===== src/rtl/audio_spi_i2s_bridge_if.sv =====
// audio_spi_i2s_bridge_if
// Bundles the serial-side signals of the SPI-in / I2S-out audio bridge.
//   spi_chip_select    : active-low SPI frame enable (master -> bridge)
//   spi_mosi           : SPI data, MSB first (master -> bridge)
//   i2s_ws             : I2S word select, 0 = left, 1 = right (bridge -> master)
//   i2s_sound_bit_out  : I2S serial data (bridge -> master)
//   fifo_level         : sample FIFO occupancy (bridge -> master)
//   overrun_pulse      : completed word dropped, FIFO full
//   underrun_pulse     : left slot started without enough data
//   frame_error_pulse  : chip select rose mid-word
interface audio_spi_i2s_bridge_if #(
    parameter int FIFO_DEPTH = 4
);
    localparam int LVL_W = $clog2(FIFO_DEPTH + 1);

    logic             spi_chip_select;
    logic             spi_mosi;
    logic             i2s_ws;
    logic             i2s_sound_bit_out;
    logic [LVL_W-1:0] fifo_level;
    logic             overrun_pulse;
    logic             underrun_pulse;
    logic             frame_error_pulse;

    // master: the SPI source / I2S sink side
    modport master (
        output spi_chip_select, spi_mosi,
        input  i2s_ws, i2s_sound_bit_out, fifo_level,
               overrun_pulse, underrun_pulse, frame_error_pulse
    );

    // slave: the bridge itself
    modport slave (
        input  spi_chip_select, spi_mosi,
        output i2s_ws, i2s_sound_bit_out, fifo_level,
               overrun_pulse, underrun_pulse, frame_error_pulse
    );
endinterface


===== src/rtl/audio_spi_i2s_bridge.sv =====
// audio_spi_i2s_bridge
// Captures SPI_WIDTH-bit samples from an SPI master, optionally converts
// offset binary to two's complement, buffers them in a FIFO and plays them
// out through a free-running I2S serializer (mono or stereo), everything on
// the rising edge of serial_clk.
// Ports:
//   serial_clk : single clock for capture and I2S bit clock
//   reset      : asynchronous active-low reset
//   bus        : audio_spi_i2s_bridge_if.slave (SPI inputs, I2S + status outputs)
module audio_spi_i2s_bridge #(
    parameter int SPI_WIDTH  = 12,
    parameter int I2S_WIDTH  = 16,
    parameter int FIFO_DEPTH = 4,
    parameter bit STEREO     = 1'b1,
    parameter bit SIGNED_IN  = 1'b1
) (
    input logic                   serial_clk,
    input logic                   reset,
    audio_spi_i2s_bridge_if.slave bus
);
    localparam int LVL_W = $clog2(FIFO_DEPTH + 1);
    localparam int PTR_W = $clog2(FIFO_DEPTH);
    localparam int BC_W  = $clog2(SPI_WIDTH);
    localparam int PH_W  = $clog2(2 * I2S_WIDTH);
    localparam int NEED  = STEREO ? 2 : 1;

    localparam logic [BC_W-1:0]      BC_LAST  = BC_W'(SPI_WIDTH - 1);
    localparam logic [PH_W-1:0]      PH_LAST  = PH_W'(2 * I2S_WIDTH - 1);
    localparam logic [PH_W-1:0]      PH_RIGHT = PH_W'(I2S_WIDTH);
    localparam logic [LVL_W-1:0]     LVL_FULL = LVL_W'(FIFO_DEPTH);
    localparam logic [LVL_W-1:0]     LVL_NEED = LVL_W'(NEED);
    // offset binary -> two's complement is a flip of the MSB
    localparam logic [SPI_WIDTH-1:0] MSB_FLIP =
        SIGNED_IN ? '0 : (SPI_WIDTH'(1) << (SPI_WIDTH - 1));

    localparam logic [1:0] IDLE_SLOT = 2'd0;
    localparam logic [1:0] LEFT      = 2'd1;
    localparam logic [1:0] RIGHT     = 2'd2;

    // ---------------------------------------------------------------- SPI
    logic [SPI_WIDTH-1:0] shreg_q, shreg_d;
    logic [BC_W-1:0]      bitcnt_q, bitcnt_d;
    logic [SPI_WIDTH-1:0] word_in;
    logic                 push;
    logic                 ferr_d;

    always_comb begin
        shreg_d  = shreg_q;
        bitcnt_d = bitcnt_q;
        push     = 1'b0;
        ferr_d   = 1'b0;
        word_in  = {shreg_q[SPI_WIDTH-2:0], bus.spi_mosi};
        if (!bus.spi_chip_select) begin
            shreg_d = word_in;
            if (bitcnt_q == BC_LAST) begin
                // last bit: push now so the next word can start immediately
                push     = 1'b1;
                bitcnt_d = '0;
            end else begin
                bitcnt_d = bitcnt_q + BC_W'(1);
            end
        end else if (bitcnt_q != '0) begin
            shreg_d  = '0;
            bitcnt_d = '0;
            ferr_d   = 1'b1;
        end
    end

    // --------------------------------------------------------------- FIFO
    logic [SPI_WIDTH-1:0] mem_q [FIFO_DEPTH];
    logic [PTR_W-1:0]     wptr_q, rptr_q;
    logic [LVL_W-1:0]     level_q, level_d;
    logic                 push_ok;
    logic                 pop;
    logic                 ovr_d;

    assign push_ok = push && (level_q != LVL_FULL);
    assign ovr_d   = push && (level_q == LVL_FULL);

    always_comb begin
        level_d = level_q;
        case ({push_ok, pop})
            2'b10:   level_d = level_q + LVL_W'(1);
            2'b01:   level_d = level_q - LVL_W'(1);
            default: level_d = level_q;
        endcase
    end

    // storage needs no reset: the pointers define what is valid
    always_ff @(posedge serial_clk) begin
        if (push_ok) mem_q[wptr_q] <= word_in ^ MSB_FLIP;
    end

    // --------------------------------------------------------- serializer
    logic [PH_W-1:0]      ph_q, ph_d;
    logic [1:0]           state_q, state_d;
    logic [I2S_WIDTH-1:0] sr_q, sr_d;
    logic [I2S_WIDTH-1:0] hold_q, hold_d;
    logic [I2S_WIDTH-1:0] head_just;
    logic                 ws_q, ws_d;
    logic                 sd_q;
    logic                 ovr_q, und_q, und_d, ferr_q;
    logic                 left_start, right_start;

    // ph_q is the slot-cycle index the coming edge produces; 0 is left start
    assign left_start  = (ph_q == '0);
    assign right_start = (ph_q == PH_RIGHT);
    assign head_just   = I2S_WIDTH'(mem_q[rptr_q]) << (I2S_WIDTH - SPI_WIDTH);

    always_comb begin
        state_d = state_q;
        hold_d  = hold_q;
        pop     = 1'b0;
        und_d   = 1'b0;
        ws_d    = (ph_q >= PH_RIGHT);
        ph_d    = (ph_q == PH_LAST) ? '0 : ph_q + PH_W'(1);
        // shift out MSB first; at slot start the remaining top bit is the
        // previous word's LSB, which gives the one-bit I2S delay for free
        sr_d    = sr_q << 1;
        if (left_start) begin
            if (level_q >= LVL_NEED) begin
                pop     = 1'b1;
                sr_d    = head_just;
                hold_d  = head_just;
                state_d = LEFT;
            end else begin
                // stereo waits for a full pair so L/R never slip
                sr_d    = '0;
                und_d   = 1'b1;
                state_d = IDLE_SLOT;
            end
        end else if (right_start) begin
            if (state_q == LEFT) begin
                state_d = RIGHT;
                if (STEREO) begin
                    pop  = 1'b1;
                    sr_d = head_just;
                end else begin
                    sr_d = hold_q;
                end
            end else begin
                sr_d = '0;
            end
        end
    end

    always_ff @(posedge serial_clk or negedge reset) begin
        if (!reset) begin
            shreg_q  <= '0;
            bitcnt_q <= '0;
            wptr_q   <= '0;
            rptr_q   <= '0;
            level_q  <= '0;
            ph_q     <= '0;
            state_q  <= IDLE_SLOT;
            sr_q     <= '0;
            hold_q   <= '0;
            ws_q     <= 1'b0;
            sd_q     <= 1'b0;
            ovr_q    <= 1'b0;
            und_q    <= 1'b0;
            ferr_q   <= 1'b0;
        end else begin
            shreg_q  <= shreg_d;
            bitcnt_q <= bitcnt_d;
            if (push_ok) wptr_q <= wptr_q + PTR_W'(1);
            if (pop)     rptr_q <= rptr_q + PTR_W'(1);
            level_q  <= level_d;
            ph_q     <= ph_d;
            state_q  <= state_d;
            sr_q     <= sr_d;
            hold_q   <= hold_d;
            ws_q     <= ws_d;
            sd_q     <= sr_q[I2S_WIDTH-1];
            ovr_q    <= ovr_d;
            und_q    <= und_d;
            ferr_q   <= ferr_d;
        end
    end

    assign bus.i2s_ws            = ws_q;
    assign bus.i2s_sound_bit_out = sd_q;
    assign bus.fifo_level        = level_q;
    assign bus.overrun_pulse     = ovr_q;
    assign bus.underrun_pulse    = und_q;
    assign bus.frame_error_pulse = ferr_q;
endmodule


===== src/flat_wrapper.sv =====
// flat-port wrapper written by rule: the top's interface ports become plain ports
module audio_spi_i2s_bridge_flat 
#(
    parameter int SPI_WIDTH  = 12,
    parameter int I2S_WIDTH  = 16,
    parameter int FIFO_DEPTH = 4,
    parameter bit STEREO     = 1'b1,
    parameter bit SIGNED_IN  = 1'b1
)
  (serial_clk, reset, bus_spi_chip_select, bus_spi_mosi, bus_i2s_ws, bus_i2s_sound_bit_out, bus_fifo_level, bus_overrun_pulse, bus_underrun_pulse, bus_frame_error_pulse);
  audio_spi_i2s_bridge_if #(.FIFO_DEPTH(FIFO_DEPTH)) bus_i ();
  input logic serial_clk;
  input logic reset;
  input wire logic [$bits(bus_i.spi_chip_select)-1:0] bus_spi_chip_select;
  input wire logic [$bits(bus_i.spi_mosi)-1:0] bus_spi_mosi;
  output wire logic [$bits(bus_i.i2s_ws)-1:0] bus_i2s_ws;
  output wire logic [$bits(bus_i.i2s_sound_bit_out)-1:0] bus_i2s_sound_bit_out;
  output wire logic [$bits(bus_i.fifo_level)-1:0] bus_fifo_level;
  output wire logic [$bits(bus_i.overrun_pulse)-1:0] bus_overrun_pulse;
  output wire logic [$bits(bus_i.underrun_pulse)-1:0] bus_underrun_pulse;
  output wire logic [$bits(bus_i.frame_error_pulse)-1:0] bus_frame_error_pulse;
  assign bus_i.spi_chip_select = bus_spi_chip_select;
  assign bus_i.spi_mosi = bus_spi_mosi;
  assign bus_i2s_ws = bus_i.i2s_ws;
  assign bus_i2s_sound_bit_out = bus_i.i2s_sound_bit_out;
  assign bus_fifo_level = bus_i.fifo_level;
  assign bus_overrun_pulse = bus_i.overrun_pulse;
  assign bus_underrun_pulse = bus_i.underrun_pulse;
  assign bus_frame_error_pulse = bus_i.frame_error_pulse;
  audio_spi_i2s_bridge #(.SPI_WIDTH(SPI_WIDTH), .I2S_WIDTH(I2S_WIDTH), .FIFO_DEPTH(FIFO_DEPTH), .STEREO(STEREO), .SIGNED_IN(SIGNED_IN)) u_core (.serial_clk(serial_clk), .reset(reset), .bus(bus_i));
endmodule

===== config.mk =====
export PLATFORM = ihp-sg13g2
export DESIGN_NAME = audio_spi_i2s_bridge_flat
export DESIGN_NICKNAME = d
export VERILOG_FILES = /design/src/rtl/audio_spi_i2s_bridge_if.sv /design/src/rtl/audio_spi_i2s_bridge.sv /design/src/flat_wrapper.sv
export SDC_FILE = /design/constraint.sdc
export NUM_CORES = 1
export LEC_CHECK = 0
export BUFFER_PORTS_ARGS = -buffer_cell sg13g2_buf_1
export CAP_MARGIN = 20
export CORE_MARGIN = 25
export CORE_UTILIZATION = 60
export CTS_BUF_LIST = sg13g2_buf_16
export DETAILED_ROUTE_END_ITERATION = 16
export HOLD_SLACK_MARGIN = 0.03
export PLACE_DENSITY = 0.82
export SLEW_MARGIN = 20
export SYNTH_ARGS = -nofsm -noshare
export SYNTH_HDL_FRONTEND = slang
export SYNTH_SLANG_ARGS = --single-unit

===== constraint.sdc =====
create_clock -name serial_clk -period 3.6 [get_ports serial_clk]
set_clock_uncertainty 0.2 [all_clocks]
set_input_delay 0.18 -clock serial_clk [delete_from_list [all_inputs] [get_ports serial_clk]]
set_output_delay 0.18 -clock serial_clk [all_outputs]
set_load 0.005 [all_outputs]

==> results of run 1 <==
## power groups by stage
stage / clock [mW] / sequential, mW / combinational (mW)
5_1_grt: 1.03 / 1.49 / 0.200
2_1_floorplan: 0 / 1.48 / 0.167
4_1_cts: 0.991 / 1.49 / 0.191
6_report: 0.981 / 1.49 / 0.190
3_3_place_gp: 0 / 1.50 / 0.185
3_5_place_dp: 0 / 1.50 / 0.188
## path summary, 6_finish.rpt
| check | from | endpoint | slack [ns] | cells after the start |
|---|---|---|---|---|
| worst min-delay path | u_core.ph_q[4]$_DFF_PN0_ | u_core.bus.i2s_ws$_DFF_PN0_ | 0.09 | 0 |
| min in group asynchronous | reset | u_core.bitcnt_q[1]$_DFFE_PN0P_ | 0.38 | 2 |
| worst min register to register | u_core.ph_q[4]$_DFF_PN0_ | u_core.bus.i2s_ws$_DFF_PN0_ | 0.09 | 0 |
| max in group asynchronous | reset | u_core.sr_q[9]$_DFF_PN0_ | 1.92 | 6 |
| worst max register to register | u_core.bitcnt_q[2]$_DFFE_PN0P_ | u_core.mem_q[2][1]$_DFFE_PP_ | 1.72 | 5 |
| worst max-delay path | bus_spi_chip_select | u_core.mem_q[2][1]$_DFFE_PP_ | 1.46 | 7 |
## through the flow
step	setup WS, ns	hold WS (ns)	std cells	area [µm²]	power, mW
4_1_cts	1.451	0.08802	373	8461	2.671
5_1_grt	1.308	0.1029	373	8461	2.722
3_3_place_gp	1.685	-0.01204	350	7613	1.685
3_5_place_dp	1.625	-0.01119	350	7613	1.687
6_report	1.456	0.08848	373	8461	2.662
2_1_floorplan	2.269	-0.01642	333	7523	1.646
## synth_stat cells
master,n
nor3_1,4
nor2b_1,1
and4_1,1
xor2_1,3
mux2_1,49
a21oi_1,6
xnor2_1,8
nand2_2,2
nor2_2,1
and2_1,4
inv_1,27
tiehi,1
buf_4,4
nor3_2,2
or2_1,2
nor4_1,5
or4_1,1
nand2_1,5
buf_1,7
nor2_1,8
dfrbpq_1,94
nand3_1,4
mux4_1,12
o21ai_1,3
a21o_1,2
a22oi_1,23
nand4_1,4
nand2b_1,1
buf_2,2
## what timing repair did
item                      in CTS  in global routing
hold endpoints to repair       8                  0
hold buffers                   4                  0
resized for setup              0                  0
## flip-flops by register name (all words and copies together) (netlist names)
register                      count
u_core.bus.i2s_sound_bit_out      1
u_core.bus.underrun_pulse         1
u_core.bus.fifo_level             3
u_core.shreg_q                   11
u_core.mem_q                     48
u_core.rptr_q                     2
u_core.bitcnt_q                   4
u_core.state_q                    2
u_core.bus.overrun_pulse          1
u_core.sr_q                      12
u_core.bus.i2s_ws                 1
u_core.bus.frame_error_pulse      1
u_core.wptr_q                     2
u_core.ph_q                       5
## cell type report
cell class | count | area (µm²)
inverters | 27 | 147.0
flip-flops and latches | 94 | 4605
multi-input cells | 151 | 2295
repair buffers | 34 | 283.0
clock inverters | 2 | 10.89
fillers | 440 | 3072
clock buffers | 17 | 771.1
tie cells | 48 | 348.4
## kinds of logic after synthesis
family / Yosys count / synth area share
AOI/OAI and AO/OA: 34 / 0.04966
xor gates and xnor gates: 11 / 0.02224
buffers and inverters: 40 / 0.03816
DFF: 94 / 0.6413
muxes: 61 / 0.1875
other: 1 / 0.001011
and+or+nand+nor: 45 / 0.06014
## layer usage
| metal | vias up | share of wire | track usage |
|---|---|---|---|
| Metal1 | 1235 | - | - |
| Metal2 | 1069 | 0.57 | 0.1560 |
| Metal3 | 38 | 0.41 | 0.08492 |
| Metal4 | 0 | 0.021 | 0.002099 |
| Metal5 | - | 0 | 0 |
==> impl_results.md, run 1 <==
* Outcome: finished with violations
* Failing checks: max-fanout violations
* Number of diodes at 0
* Worst skew pair latency at roughly 0.22 ns
* CTS tree: built
* Slowest cell on crit path: nand4_1
* Pins over their fanout limit at 1
* Yosys top cell by area: dfrbpq_1
* Grt ovf at 0
* Power share of the combinational group at 0.071
* Tapcells at 0
* Sequential fraction of the synthesis area at 0.6413
* Vias in the first global route at 2467
* Initial Util at 0.6227
* Clock power share at 0.369
* Wire length of the first global-routing pass at 16930 µm
* Clock Pin Slew Worst Setup and Hold Paths at ~0.02 ns
* Routed wl Metal4 at about 220 µm
* CP arrival at about 2.0 ns
* Largest net degree at the start of global routing at 17
* Die height at around 160 µm
* Setup bufs post-CTS at 0
* Switching share of power at 0.1503
* Layout cell share with drive strength beyond 1 at 0.05898
* Warnings from Yosys at 1
* Core Footprint at about 12000 µm²
* Seq pwr share at 0.560
* Mean Syn Cell Area at around 25 µm²
* TritonRoute pass-1 iters at 4
* Port-buffer cells at 11
* Fmax at 466.4 MHz
* Crit path max fanout at 8
* Initial antenna violation count at 0
* RSZ-0062 raised after global routing: false
* VDD IR-drop max at approximately 4.5 mV
* Metal2 Wirelength at around 6000 µm
* Clk sinks at 94
* Slew HR at 0.7380
* Ports at 12
* Total CTS buffers at 17
* Netlist cell types at 29
* Slew @ Worst Pin at between 0.6 and 0.7 ns
* Crit path launch type: input pin
* Final period util at 0.5956
* Total die area at 25410 µm²
* Worst hold path class: reg2reg
* Most frequent cells in the layout: dfrbpq_1, mux2_1, tiehi
* CP dominant cell by count: buf_1
* Max_cap viols at 0
* Int Pwr at 2.261 mW
* Slowest cell delay on critical path at approximately 0.53 ns
* Min Tclk post-route at about 2.1 ns
* Cell Chain, Critical Path: dlygate4sd3_1 > buf_1 > or2_1 > nor3_2 > nand4_1 > buf_1 > mux2_1
* Wire length per cell at 27.91 µm
* Gate Count Post-Synth at about 290
* Area Growth Syn to Fin at 17.81%
* Total Routed Length at around 10000 µm
* Nets at between 300 and 400
* Vias at 2342
* Worst setup EP type: flip-flop
* Psw at ~0.40 mW
* Hold Violations, Final at 0
* Synth top area share at 0.6413
* Worst Path Required at between 3 and 4 ns
* H-tree Lvls at 4
* Row cnt at 28
* Post-DP HPWL at around 7200 µm
* Die width at 159.4 µm
* Detail Route Antenna Nets at 0
* Lkg Pwr at 257.2 nW
* CP Buf/Inv Count at 3
* GRT Total Usage at 0.05865
* Final Util at 0.7336
* Crit Path Category: in2reg
* Mapped cell area at roughly 7200 µm²
* Setup violators final at 0
* First DRT Iteration DRCs at 111
* Metal3 wire length at between 4000 and 5000 µm
* CTS root buf: buf_16
* Max Buffers Root-to-Sink at 2
* Setup TNS at 0 ns
* Ranking of synthesized cells by area: dfrbpq_1, mux2_1, mux4_1
* CP delay by family, top: simple AND/OR/NAND/NOR gates
* Vias per cell at 6.279
* Slew Limit Fails at 0
* Synth Register Bits at 94
* Commonest non-fill, non-tap cell in the layout: dfrbpq_1
* Gpl congestion at about 0.44
* DRC at 0
* PwrDens at approximately 310 nW/µm²
No activity file was read; power rests on OpenSTA's default activity.
==> inputs of run 2 (changes only) <==
==> constraint.sdc (replaced) <==
create_clock -name serial_clk -period 2 [get_ports serial_clk]
set_clock_uncertainty 0.2 [all_clocks]
set_input_delay 0.1 -clock serial_clk [delete_from_list [all_inputs] [get_ports serial_clk]]
set_output_delay 0.1 -clock serial_clk [all_outputs]
set_load 0.005 [all_outputs]
==> run 2 against run 1 <==
The flow still finishes with violations (max-fanout violations). Combinational power up 79%. Sequential share of layout area down 0.30 points. Total power up 80%. Routed wire length up 1.2%. Global-route usage about the same. Worst setup slack worse by 1.2 ns. Largest power group unchanged.
==> impl_results.md, run 2 (synthesized netlist as in run 1, its figures left out) <==
* Outcome: finished with violations (unchanged)
* Failing checks: max-fanout violations (unchanged)
* Layout cell share with drive strength beyond 1 at 0.06332 (was 0.05898)
* Final period util at 0.8831
* Largest net degree at the start of global routing at 17 (unchanged)
* GRT Total Usage at 0.05915 (was 0.05865)
* Post-DP HPWL at 7572 µm (was 7218 µm)
* Number of diodes at 0 (unchanged)
* Vias in the first global route at 2460 (was 2467)
* Total die area at 25410 µm² (unchanged)
* Post-Place Cells at 356 (was 350)
* CTS root buf: buf_16 (unchanged)
* H-tree Lvls at 4 (unchanged)
* Min Tclk post-route at between 1.5 and 2 ns
* Gpl congestion at 0.4446 (was 0.4449)
* Fmax at about 570 MHz
* Nets at 383 (was 377)
* Post-DP Area at 7660 µm² (was 7613 µm²)
* Setup bufs post-CTS at 0 (unchanged)
* Crit path launch type: input pin (unchanged)
* Lkg Pwr at 252.5 nW (was 257.2 nW)
* Cell Chain, Critical Path: dlygate4sd3_1 > buf_1 > or2_1 > nor3_2 > nand2_2 > nor3_2 > buf_1 > mux2_1 (was dlygate4sd3_1 > buf_1 > or2_1 > nor3_2 > nand4_1 > buf_1 > mux2_1)
* Max reg flops at 48 (unchanged)
* Biggest regs: u_core.mem_q (48), u_core.sr_q (12), u_core.shreg_q (11) (unchanged)
* Metal3 wire length at 4192 µm (was 4229 µm)
* Clk sinks at 94 (unchanged)
* Slowest cell delay on critical path at 0.36 ns (was 0.53 ns)
* Row cnt at 28 (unchanged)
* Setup TNS at 0 ns (unchanged)
* DRC at 0 (unchanged)
* Max_cap viols at 0 (unchanged)
* Total CTS buffers at 17 (unchanged)
* Worst skew pair latency at 0.21 ns (was 0.22 ns)
* Core Footprint at 11530 µm² (unchanged)
* Wire length per cell at 27.81 µm (was 27.91 µm)
* Hold Violations, Final at 0 (unchanged)
* Initial Util at 0.6227 (unchanged)
* Worst hold path class: reg2reg (unchanged)
* Total Routed Length at 10540 µm (was 10410 µm)
* CP arrival at 1.66 ns (was 2.03 ns)
* VDD IR-drop max at 5.297 mV (was 4.530 mV)
* Vias at 2373 (was 2342)
* Ports at 12 (unchanged)
* PwrDens at 562.5 nW/µm² (was 314.6 nW/µm²)
* RSZ-0062 raised after global routing: false (unchanged)
* Final cell count without fillers at 379 (was 373)
* Max Buffers Root-to-Sink at 2 (unchanged)
* Vias per cell at 6.261 (was 6.279)
* Port-buffer cells at 11 (unchanged)
* Routed wl Metal4 at 420 µm (was 219 µm)
* Slew HR at 0.8436 (was 0.7380)
* CTS tree: built (unchanged)
* Area Growth Syn to Fin at 18.47% (was 17.81%)
* Most flops, register: u_core.mem_q (unchanged)
* First DRT Iteration DRCs at 178 (was 111)
* Setup violators final at 0 (unchanged)
* Pins over their fanout limit at 1 (unchanged)
* Clock Pin Slew Worst Setup and Hold Paths at 0.02 ns (about the same)
* Initial antenna violation count at 0 (unchanged)
* PostCTS Resize Cnt at 0 (unchanged)
* Hold Buf Count CTS at 4 (unchanged)
* Grt ovf at 0 (unchanged)
* Crit Path Category: in2reg (unchanged)
* Detail Route Antenna Nets at 0 (unchanged)
* Cell area after layout at 8508 µm² (was 8461 µm²)
* Slew Limit Fails at 0 (unchanged)
* Worst Path Required at 1.89 ns (was 3.49 ns)
* Wire length of the first global-routing pass at 16890 µm (was 16930 µm)
* TritonRoute pass-1 iters at 4 (unchanged)
* Die height at 159.4 µm (unchanged)
* Overall power at 4.786 mW (was 2.662 mW)
* Slew @ Worst Pin at 0.3923 ns (was 0.6569 ns)
* Die width at 159.4 µm (unchanged)
* Slowest cell on crit path: dlygate4sd3_1 (was nand4_1)
* Commonest non-fill, non-tap cell in the layout: dfrbpq_1 (unchanged)
* Metal2 Wirelength at 5929 µm (was 5963 µm)
* Crit path max fanout at 8 (unchanged)
* Worst setup EP type: flip-flop (unchanged)
* Tapcells at 0 (unchanged)
* Most frequent cells in the layout: dfrbpq_1, mux2_1, tiehi (unchanged)
==> run 2: path summary, 6_finish.rpt <==
path	slack (ns)	cells after the start	start	end
min in group asynchronous	0.30	2	reset	u_core.shreg_q[1]$_DFFE_PN0P_
worst min-delay path	0.1	2	u_core.state_q[1]$_DFFE_PN0P_	u_core.state_q[1]$_DFFE_PN0P_
max in group asynchronous	0.77	4	reset	u_core.sr_q[15]$_DFF_PN0_
worst max register to register	0.41	6	u_core.bitcnt_q[0]$_DFFE_PN0P_	u_core.mem_q[0][1]$_DFFE_PP_
worst max-delay path	0.23	8	bus_spi_chip_select	u_core.mem_q[0][1]$_DFFE_PP_
worst min register to register	0.1	2	u_core.state_q[1]$_DFFE_PN0P_	u_core.state_q[1]$_DFFE_PN0P_
==> run 2: through the flow <==
stage / worst slack (ns) / hold slack (ns) / utilization
finish: 0.2338 / 0.09501 / 0.7377
global route: 0.1694 / 0.1035 / 0.7377
CTS: 0.2556 / 0.08794 / 0.7377
detailed placement: 0.4075 / -0.01174 / 0.6643
global placement: 0.4732 / -0.01460 / 0.6643
floorplan: 0.6690 / -0.04728 / -
==> run 2: layer usage <==
metal	vias up	part of all wire	global-route usage
Metal5	-	0	0
Metal4	0	0.040	0
Metal3	66	0.40	0.08519
Metal2	1059	0.56	0.1600
Metal1	1248	-	-
==> run 2: report_power, final <==
part | switching [mW] | internal, mW
Clock | 0.535 | 1.23
Combinational | 0.108 | 0.232
Sequential | 0.0713 | 2.61
Total | 0.714 | 4.07
==> run 2: final cells by class <==
class	instances	area, µm²
clock inverters	2	10.89
flip-flops and latches	94	4605
clock buffers	17	771.1
multi-input cells	151	2295
repair buffers	40	330.2
fillers	446	3025
inverters	27	147.0
tie cells	48	348.4
==> run 2: worst max-delay path, delay by kind of cell <==
family,cells,cell delay (ns)
multiplexers,1,0.20
AND/OR/NAND/NOR,4,0.64
buffers and inverters,3,0.71
==> inputs of run 3 (changes only) <==
--- a/config.mk
+++ b/config.mk
@@ -7,6 +7,7 @@
 export LEC_CHECK = 0
 export BUFFER_PORTS_ARGS = -buffer_cell sg13g2_buf_1
 export CAP_MARGIN = 20
+export CORE_ASPECT_RATIO = 0.75
 export CORE_MARGIN = 25
 export CORE_UTILIZATION = 60
 export CTS_BUF_LIST = sg13g2_buf_16
==> constraint.sdc (replaced) <==
create_clock -name serial_clk -period 1.9 [get_ports serial_clk]
set_clock_uncertainty 0.2 [all_clocks]
set_input_delay 0.095 -clock serial_clk [delete_from_list [all_inputs] [get_ports serial_clk]]
set_output_delay 0.095 -clock serial_clk [all_outputs]
set_load 0.005 [all_outputs]
==> run 3 against run 2 <==
Sequential share of layout area shrank 0.17 points. Critical endpoint unchanged. Critical path depth is the same. The flow still finishes with violations (max-fanout violations). Register-to-register slack lost 0.14 ns.
==> impl_results.md, run 3 (synthesized netlist as in run 1, its figures left out) <==
* Outcome: finished with violations (unchanged)
* Failing checks: max-fanout violations (unchanged)
* Vias per cell at 6.281 (was 6.261)
* DRC at 0 (unchanged)
* Die width at 176.3 µm (was 159.4 µm)
* Total die area at 25520 µm² (was 25410 µm²)
* Detail Route Antenna Nets at 0 (unchanged)
* CTS root buf: buf_16 (unchanged)
* Worst reg2reg path depth at 6 (unchanged)
* Total Routed Length at 10900 µm (was 10540 µm)
* Pins over their fanout limit at 1 (unchanged)
* Total CTS buffers at 17 (unchanged)
* GRT Total Usage at 0.06032 (was 0.05915)
* Gpl congestion at 0.4644 (was 0.4446)
* CTS tree: built (unchanged)
* Setup violators final at 0 (unchanged)
* Wire length per cell at 28.60 µm (was 27.81 µm)
* Most flops, register: u_core.mem_q (unchanged)
* Hold Violations, Final at 0 (unchanged)
* Initial antenna violation count at 0 (unchanged)
* Initial Util at 0.6295 (was 0.6227)
* Clock Pin Slew Worst Setup and Hold Paths at 0.02 ns (about the same)
* Vias at 2393 (was 2373)
* Crit path max fanout at 8 (unchanged)
* Clk sinks at 94 (unchanged)
* Fmax at ~570 MHz
* Min Tclk post-route at 1.741 ns
* FF-to-FF setup slack at 0.27 ns (was 0.41 ns)
* Slew @ Worst Pin at 0.3787 ns (was 0.3923 ns)
* PwrDens at 591.7 nW/µm² (was 562.5 nW/µm²)
* CP startpoint: bus_spi_chip_select (unchanged)
* R2r startpoint: u_core.bus.fifo_level[0]$_DFFE_PN0P_ (was u_core.bitcnt_q[0]$_DFFE_PN0P_)
* First DRT Iteration DRCs at 150 (was 178)
* Setup bufs post-CTS at 0 (unchanged)
* Core Footprint at 11410 µm² (was 11530 µm²)
* Post-place setup slack at 0.2858 ns (was 0.4075 ns)
* Crit Path Category: in2reg (unchanged)
* Die height at 144.7 µm (was 159.4 µm)
* Nets at 385 (was 383)
* Lkg Pwr at 247.1 nW (was 252.5 nW)
* Wire length of the first global-routing pass at 17350 µm (was 16890 µm)
* Worst hold path class: reg2reg (unchanged)
* VDD IR-drop max at 13.11 mV (was 5.297 mV)
* Max Buffers Root-to-Sink at 2 (unchanged)
* Worst setup EP type: flip-flop (unchanged)
* Vias in the first global route at 2588 (was 2460)
* Tapcells at 0 (unchanged)
* Worst Path Required at 1.79 ns (was 1.89 ns)
* Most frequent cells in the layout: dfrbpq_1, mux2_1, tiehi (unchanged)
* Final period util at 0.9165
* H-tree Lvls at 4 (unchanged)
* Final worst slack at 0.1587 ns (was 0.2338 ns)
* Port-buffer cells at 11 (unchanged)
* Slew Limit Fails at 0 (unchanged)
* PostCTS Resize Cnt at 0 (unchanged)
* TritonRoute pass-1 iters at 4 (unchanged)
* Slew HR at 0.8490 (was 0.8436)
* Crit path launch type: input pin (unchanged)
* Number of diodes at 0 (unchanged)
* Ports at 12 (unchanged)
* Max reg flops at 48 (unchanged)
* Capturing point of the worst reg2reg path: u_core.mem_q[2][5]$_DFFE_PP_ (was u_core.mem_q[0][1]$_DFFE_PP_)
* Worst skew pair latency at 0.21 ns (about the same)
* CP endpoint: u_core.mem_q[0][1]$_DFFE_PP_ (unchanged)
* Layout cell share with drive strength beyond 1 at 0.06562 (was 0.06332)
* Biggest regs: u_core.mem_q (48), u_core.sr_q (12), u_core.shreg_q (11) (unchanged)
* Commonest non-fill, non-tap cell in the layout: dfrbpq_1 (unchanged)
* Hold Buf Count CTS at 4 (unchanged)
* Grt ovf at 0 (unchanged)
* Setup TNS at 0 ns (unchanged)
* Row cnt at 24 (was 28)
* Area Growth Syn to Fin at 18.85% (was 18.47%)
* CP arrival at 1.63 ns (was 1.66 ns)
* Post-DP HPWL at 7769 µm (was 7572 µm)
* Final Util at 0.7481 (was 0.7377)
* Worst hold margin at 0.09249 ns (was 0.09501 ns)
* RSZ-0062 raised after global routing: false (unchanged)
* Largest net degree at the start of global routing at 17 (unchanged)
* Max_cap viols at 0 (unchanged)
==> run 3: cell count changes in the layout (fill, tap and decap cells not counted) <==
| cell | change |
|---|---|
| buf_4 | +2 |
| buf_1 | +1 |
| buf_2 | -1 |
==> run 3: how the worst min path moves through the flow <==
stage	endpoint	startpoint	depth (start not counted)	slack (ns)
detailed placement	u_core.bus.i2s_sound_bit_out$_DFF_PN0_	u_core.sr_q[15]$_DFF_PN0_	0	-0.008
floorplan	u_core.bitcnt_q[3]$_DFFE_PN0P_	bus_spi_chip_select	1	-0.05
global placement	u_core.bus.i2s_sound_bit_out$_DFF_PN0_	u_core.sr_q[15]$_DFF_PN0_	0	-0.01
global route	u_core.sr_q[11]$_DFF_PN0_	u_core.sr_q[10]$_DFF_PN0_	2	0.11
CTS	u_core.bus.i2s_ws$_DFF_PN0_	u_core.ph_q[4]$_DFF_PN0_	0	0.09
finish	u_core.bus.i2s_ws$_DFF_PN0_	u_core.ph_q[4]$_DFF_PN0_	0	0.09
==> run 3: stage by stage <==
step                      instances  instance area, µm²  total power, mW
after floorplan                 333                7523            3.119
after global placement          358                7688            3.198
after detailed placement        358                7688            3.208
after CTS                       381                8535            5.069
after global routing            381                8535            5.162
final                           381                8535            5.050
==> run 3: routing by layer <==
metal	wire [µm]	share of wire	global-route usage	up-vias
Metal5	0	0	0	-
Metal4	140	0.013	0.0006873	0
Metal3	4893	0.45	0.09546	19
Metal2	5862	0.54	0.1509	1119
Metal1	-	-	-	1255
==> run 3: critical path: stages <==
cell	delay [ns]
dlygate4sd3_1	0.36
buf_1	0.13
or2_1	0.14
nor3_2	0.17
nand2_2	0.13
nor3_2	0.10
buf_1	0.27
mux2_1	0.23
==> run 3: report_power, final <==
part,internal (mW),switching [mW]
Combinational,0.247,0.128
Clock,1.29,0.566
Sequential,2.75,0.0672
==> run 3: cell type report <==
cell class | count | area, µm²
clock inverter | 2 | 10.89
tie | 48 | 348.4
multi-input combinational | 151 | 2295
fill | 417 | 2874
inverter | 27 | 147.0
clock buffer | 17 | 771.1
timing repair buffer | 42 | 357.4
sequential | 94 | 4605
